[src/rtl/masked_affine_pipe.sv]
// masked_affine_pipe: applies one of four GF(2) linear/affine byte maps to
// every share of a Boolean-masked byte, then carries the result through
// STAGES handshaked register stages.
//
// Handshake: a transfer happens on a rising clk edge when valid and ready
// are both high. A producer must hold its payload stable while valid is high
// and ready is low. Ready never depends combinationally on valid.
//
// Shares never mix. Each output share is computed only from the same input
// share and the mode bits. The affine constant is added to share 0 only.
module masked_affine_pipe #(
    parameter int SHARES = 3,
    parameter int STAGES = 1
) (
    input  logic                  clk,
    input  logic                  rst,
    input  logic                  in_valid,
    output logic                  in_ready,
    input  logic [1:0]            in_mode,
    input  logic [8*SHARES-1:0]   in_shares,
    output logic                  out_valid,
    input  logic                  out_ready,
    output logic [1:0]            out_mode,
    output logic [8*SHARES-1:0]   out_shares
);

    localparam int W = 8 * SHARES;

    // Linear part of the selected map, applied to a single share byte.
    function automatic logic [7:0] map_lin(input logic [1:0] m, input logic [7:0] a);
        logic [7:0] z;
        z = 8'h00;
        case (m)
            2'd0: begin
                // Basis change into the inversion-friendly representation.
                z[7] = a[0] ^ a[1] ^ a[2] ^ a[5] ^ a[6] ^ a[7];
                z[6] = a[0] ^ a[4] ^ a[5] ^ a[6];
                z[5] = a[0] ^ a[1] ^ a[5] ^ a[6];
                z[4] = a[0] ^ a[5] ^ a[6] ^ a[7];
                z[3] = a[0] ^ a[1] ^ a[3] ^ a[4] ^ a[7];
                z[2] = a[0];
                z[1] = a[0] ^ a[5] ^ a[6];
                z[0] = a[0] ^ a[1] ^ a[2] ^ a[3] ^ a[6];
            end
            2'd1: begin
                // Forward affine matrix (indices wrap mod 8 via the 3-bit cast).
                for (int i = 0; i < 8; i++) begin
                    z[i] = a[i] ^ a[3'(i + 4)] ^ a[3'(i + 5)] ^ a[3'(i + 6)] ^ a[3'(i + 7)];
                end
            end
            2'd2: begin
                z = a;
            end
            default: begin
                // Inverse affine matrix.
                for (int i = 0; i < 8; i++) begin
                    z[i] = a[3'(i + 2)] ^ a[3'(i + 5)] ^ a[3'(i + 7)];
                end
            end
        endcase
        return z;
    endfunction

    // Affine constant of the selected map; added to share 0 only.
    function automatic logic [7:0] map_const(input logic [1:0] m);
        case (m)
            2'd1:    return 8'h63;
            2'd3:    return 8'h05;
            default: return 8'h00;
        endcase
    endfunction

    logic [W-1:0]     xf;
    logic [STAGES-1:0] v_q;
    logic [STAGES-1:0] rdy;
    logic [1:0]       mode_q [STAGES];
    logic [W-1:0]     data_q [STAGES];

    // Per-share transform in front of stage 1; no term crosses a share boundary.
    always_comb begin
        xf = '0;
        for (int s = 0; s < SHARES; s++) begin
            xf[8*s +: 8] = map_lin(in_mode, in_shares[8*s +: 8])
                         ^ ((s == 0) ? map_const(in_mode) : 8'h00);
        end
    end

    for (genvar k = 0; k < STAGES; k++) begin : g_stage
        logic         up_v;
        logic [1:0]   up_m;
        logic [W-1:0] up_d;
        logic         v_r;
        logic [1:0]   m_r;
        logic [W-1:0] d_r;

        if (k == 0) begin : g_first
            assign up_v = in_valid;
            assign up_m = in_mode;
            assign up_d = xf;
        end else begin : g_next
            assign up_v = v_q[k-1];
            assign up_m = mode_q[k-1];
            assign up_d = data_q[k-1];
        end

        // A stage can take new data when it is empty or some stage downstream
        // has room or the sink is draining; this flattens ~v(k) | r(k+1).
        assign rdy[k] = out_ready | ~(&v_q[STAGES-1:k]);

        // Stage register: valid follows upstream when ready; payload only
        // moves when a real transaction arrives, otherwise it holds.
        always_ff @(posedge clk) begin
            if (rst) begin
                v_r <= 1'b0;
                m_r <= 2'd0;
                d_r <= '0;
            end else if (rdy[k]) begin
                v_r <= up_v;
                if (up_v) begin
                    m_r <= up_m;
                    d_r <= up_d;
                end
            end
        end

        assign v_q[k]    = v_r;
        assign mode_q[k] = m_r;
        assign data_q[k] = d_r;
    end

    assign in_ready   = rdy[0];
    assign out_valid  = v_q[STAGES-1];
    assign out_mode   = mode_q[STAGES-1];
    assign out_shares = data_q[STAGES-1];

endmodule
[config.mk]
export PLATFORM = asap7
export DESIGN_NAME = masked_affine_pipe
export DESIGN_NICKNAME = d
export VERILOG_FILES = /design/src/rtl/masked_affine_pipe.sv
export SDC_FILE = /design/constraint.sdc
export NUM_CORES = 1
export LEC_CHECK = 0
export ABC_AREA = 1
export BUFFER_PORTS_ARGS = -buffer_cell BUFx3_ASAP7_75t_R
export CAP_MARGIN = 25
export CORE_MARGIN = 1
export CORE_UTILIZATION = 56
export CORNER = TC
export DETAILED_ROUTE_END_ITERATION = 6
export MAX_ROUTING_LAYER = M5
export PLACE_DENSITY = 0.92
export SLEW_MARGIN = 5
export SYNTH_ARGS = -nofsm -noshare
export SYNTH_HDL_FRONTEND = slang
export SYNTH_SLANG_ARGS = --single-unit
[constraint.sdc]
# times in ps, capacitances in fF
create_clock -name clk -period 260 [get_ports clk]
set_input_delay 26 -clock clk [delete_from_list [all_inputs] [get_ports clk]]
set_output_delay 26 -clock clk [all_outputs]
set_load 1 [all_outputs]
==> flow_metrics.py <==
metrics = {
    "clock_tree": {
        "post_cts_resize_count": 0,
        "clock_sinks": 27,
        "path_clk_slew_ps": 55,
        "clk_latency_ps": 53,
        "cts_made_buffers": 3,
        "cts_tree": "done",
        "htree_levels": 1,
        "cts_buffer_depth": 2,
        "post-cts-setup-buffer-count": 0,
        "cts_root_buf": "BUFx2",
    },
    "placed_design": {
        "place_inst": 396,
        "hpwl_um": 564,
        "pre_cts_ws_ps": 28.6,
        "routabilityCongestion": 0.589,
        "port-buffer-count": 57,
    },
    "logic_synthesis": {
        "syn_nets": 322,
        "ys_warn_count": 1,
        "ys_ff_latch": 27,
        "ys_types": 25,
        "syn_area_um2": 33.8,
        "yosysSeqAreaShare_pct": 23.3,
        "syn_inst": 292,
        "syn_area_per_cell_um2": 0.116,
    },
    "worst_setup_path": {
        "rr_worst_depth": 6,
        "regToRegEndpoint": "out_shares[13]",
        "setup.worst_path.class": "register to register",
        "worst_setup_path_start_kind": "register",
        "path_cells": "NOR2x1 -> INVx2 -> NAND2x2 -> INVx1 -> OA21x2 -> OA21x2",
        "crit_fanout": 11,
        "cp_top_family": "flip-flops",
        "critical_path_required_ps": 303,
        "slowest_delay_ps": 66,
        "crit_top_cell": "OA21x2",
        "slowest_stage": "DFFHQNx1",
        "arrival_ps": 280,
        "r2r_slack_ps": 23,
        "worstReg2RegStart": "out_valid",
        "cp_num_buf_inv": 2,
        "crit_path_end_kind": "register",
    },
    "sta": {
        "period_minus_slack_ps": 237,
        "grt_setup_unrepaired": "no",
        "fin_skew_ps": 5.11,
        "setup_violations": 0,
        "slew_headroom_pct": 72.5,
        "setup_tns_ps": 0,
        "slew_viol_final": 0,
        "finalCritPeriodShare_pct": 91.2,
        "worst_pin_slew_ps": 88.0,
        "max_freq_ghz": 4.22,
        "hold_violations": 0,
        "final.setup.worst_slack_ps": 22.9,
    },
    "cells_and_area": {
        "layout_common_cells": "62 x BUFx3, 48 x INVx1, 27 x AOI21x1, 27 x DFFHQNx1, 26 x AO21x1",
        "fin_cells": 409,
        "nNetsFinal": 384,
        "area_delta_synth_final_pct": 21.5,
        "fillers": 309,
        "num_antenna_cells": 0,
        "mostFrequentLayoutCell": "BUFx3",
        "final_util_pct": 70.4,
        "drive_gt1_share_pct": 39.4,
    },
    "floorplanning": {
        "io_pins": 58,
        "die_h_um": 9.77,
        "die_area_um2": 95.5,
        "rows": 28,
        "die_w_um": 9.77,
        "start_util_pct": 57.9,
        "core_area_um2": 58.4,
    },
    "drt": {
        "antenna_left": 0,
        "dr.pass1.iters": 3,
        "vias_per_cell": 6.44,
        "drc": 0,
        "wire_per_inst_um": 1.72,
        "wirelength_um": 705,
        "vias": 2636,
        "drt-initial-drc-count": 42,
    },
    "grt": {
        "grt_pass1_wl_um": 1180,
        "overflow": 0,
        "grt_pass1_vias": 2597,
        "track_usage_pct": 12.2,
        "grt_start_max_net_pins": 22,
    },
    "hold_path": {
        "min_path_cells": 4,
        "holdPathEnd": "out_shares[23]",
        "hp-start": "in_shares[23]",
        "hp-class": "primary input to register",
    },
    "pwr": {
        "p_per_area_mw_per_mm2": 9610,
        "p_total_uw": 395,
        "p_leak_uw": 0.0331,
        "peakVddDrop_mv": 2.50,
    },
    "status": {
        "outcome": "complete, no violations",
    },
    "flow_run": {
        "drv_cap": 0,
    },
}
==> what timing repair did <==
action                                  in CTS  in global routing
endpoints found under the setup margin       0                  0
hold buffers                                 8                  1
endpoints found under the hold margin       11                  1
==> worst reg2reg max path, stage by stage (launching register included) <==
cell,delay (ps)
DFFHQNx1,66
NOR2x1,20
INVx2,15
NAND2x2,17
INVx1,47
OA21x2,40
OA21x2,22
==> area by class of cell <==
cell class / count / area, um2 / share of cell area [%]
clock buffer: 4 / 0.656 / 1.60
timing repair buffer: 72 / 6.23 / 15.2
inverter: 50 / 2.22 / 5.39
multi-input combinational: 200 / 22.5 / 54.7
sequential: 27 / 7.87 / 19.2
tap: 56 / 1.63 / 3.97
==> metal layers <==
| metal | track usage [%] | up-vias | wire length (um) |
|---|---|---|---|
| M6 | - | 0 | 0 |
| M3 | 20.1 | 156 | 363 |
| M5 | 3.28 | 0 | 31 |
| M4 | 1.55 | 35 | 59 |
| M7 | - | - | 0 |
| M1 | - | 1068 | - |
| M2 | 20.2 | 1377 | 252 |
==> logic make-up (layout without fill, tap and decap cells) <==
group / after synthesis / after routing / synth area share [%]
AO/OA/AOI/OAI: 101 / 101 / 33.9
XOR/XNOR: 30 / 30 / 14.3
buffers and inverters: 65 / 126 / 10.2
flip-flops: 27 / 27 / 23.3
AND/OR/NAND/NOR: 69 / 69 / 18.2
==> worst max-delay path by stage <==
stage | startpoint | to | slack [ps] | cells after the start
CTS | out_valid | out_shares[13] | 24 | 6
global route | out_valid | out_shares[0] | 16 | 7
detailed placement | out_valid | out_shares[0] | 29 | 7
global placement | out_valid | out_shares[0] | 34 | 7
floorplan | out_valid | out_shares[21] | 44 | 7
finish | out_valid | out_shares[13] | 23 | 6
==> registers in the layout, indices dropped and copies added (netlist names) <==
signal and count:
out_mode 2, out_shares 24, out_valid 1
==> Yosys cell counts <==
cell type   n  area (um2)
INVx1      48        2.10
AOI21x1    27        3.15
DFFHQNx1   27        7.87
AO21x1     26        2.27
NAND2x1    25        2.19
NOR2x1     24        2.10
XOR2x2     21        3.37
OA21x2     17        1.74
OAI21x1    13        1.52
AND2x2     10       0.875
BUFx2       9       0.656
XNOR2x2     7        1.12
AO221x1     6       0.875
OR3x1       6       0.525
AOI221x1    5        1.02
BUFx3       5       0.437
OA211x2     5       0.583
AND3x1      2       0.175
INVx2       2       0.117
XOR2x1      2       0.350
AOI211x1    1       0.175
AOI22x1     1       0.146
BUFx6f      1       0.146
NAND2x2     1       0.146
NAND3x1     1       0.160
==> stage by stage <==
step                area [um2]  hold slack, ps
finish                    41.1            2.78
global route              41.1            1.16
CTS                       41.0           0.973
detailed placement        39.8            56.1
global placement          39.8            55.7
floorplan                 33.8            36.5
==> power breakdown <==
group	internal, uW	switching [uW]	total, uW
sequential	134	4.53	139
combinational	81.4	83.9	165
clock	50.1	40.9	91.0
total	265	129	395
Power figures use the tool's default switching activity.
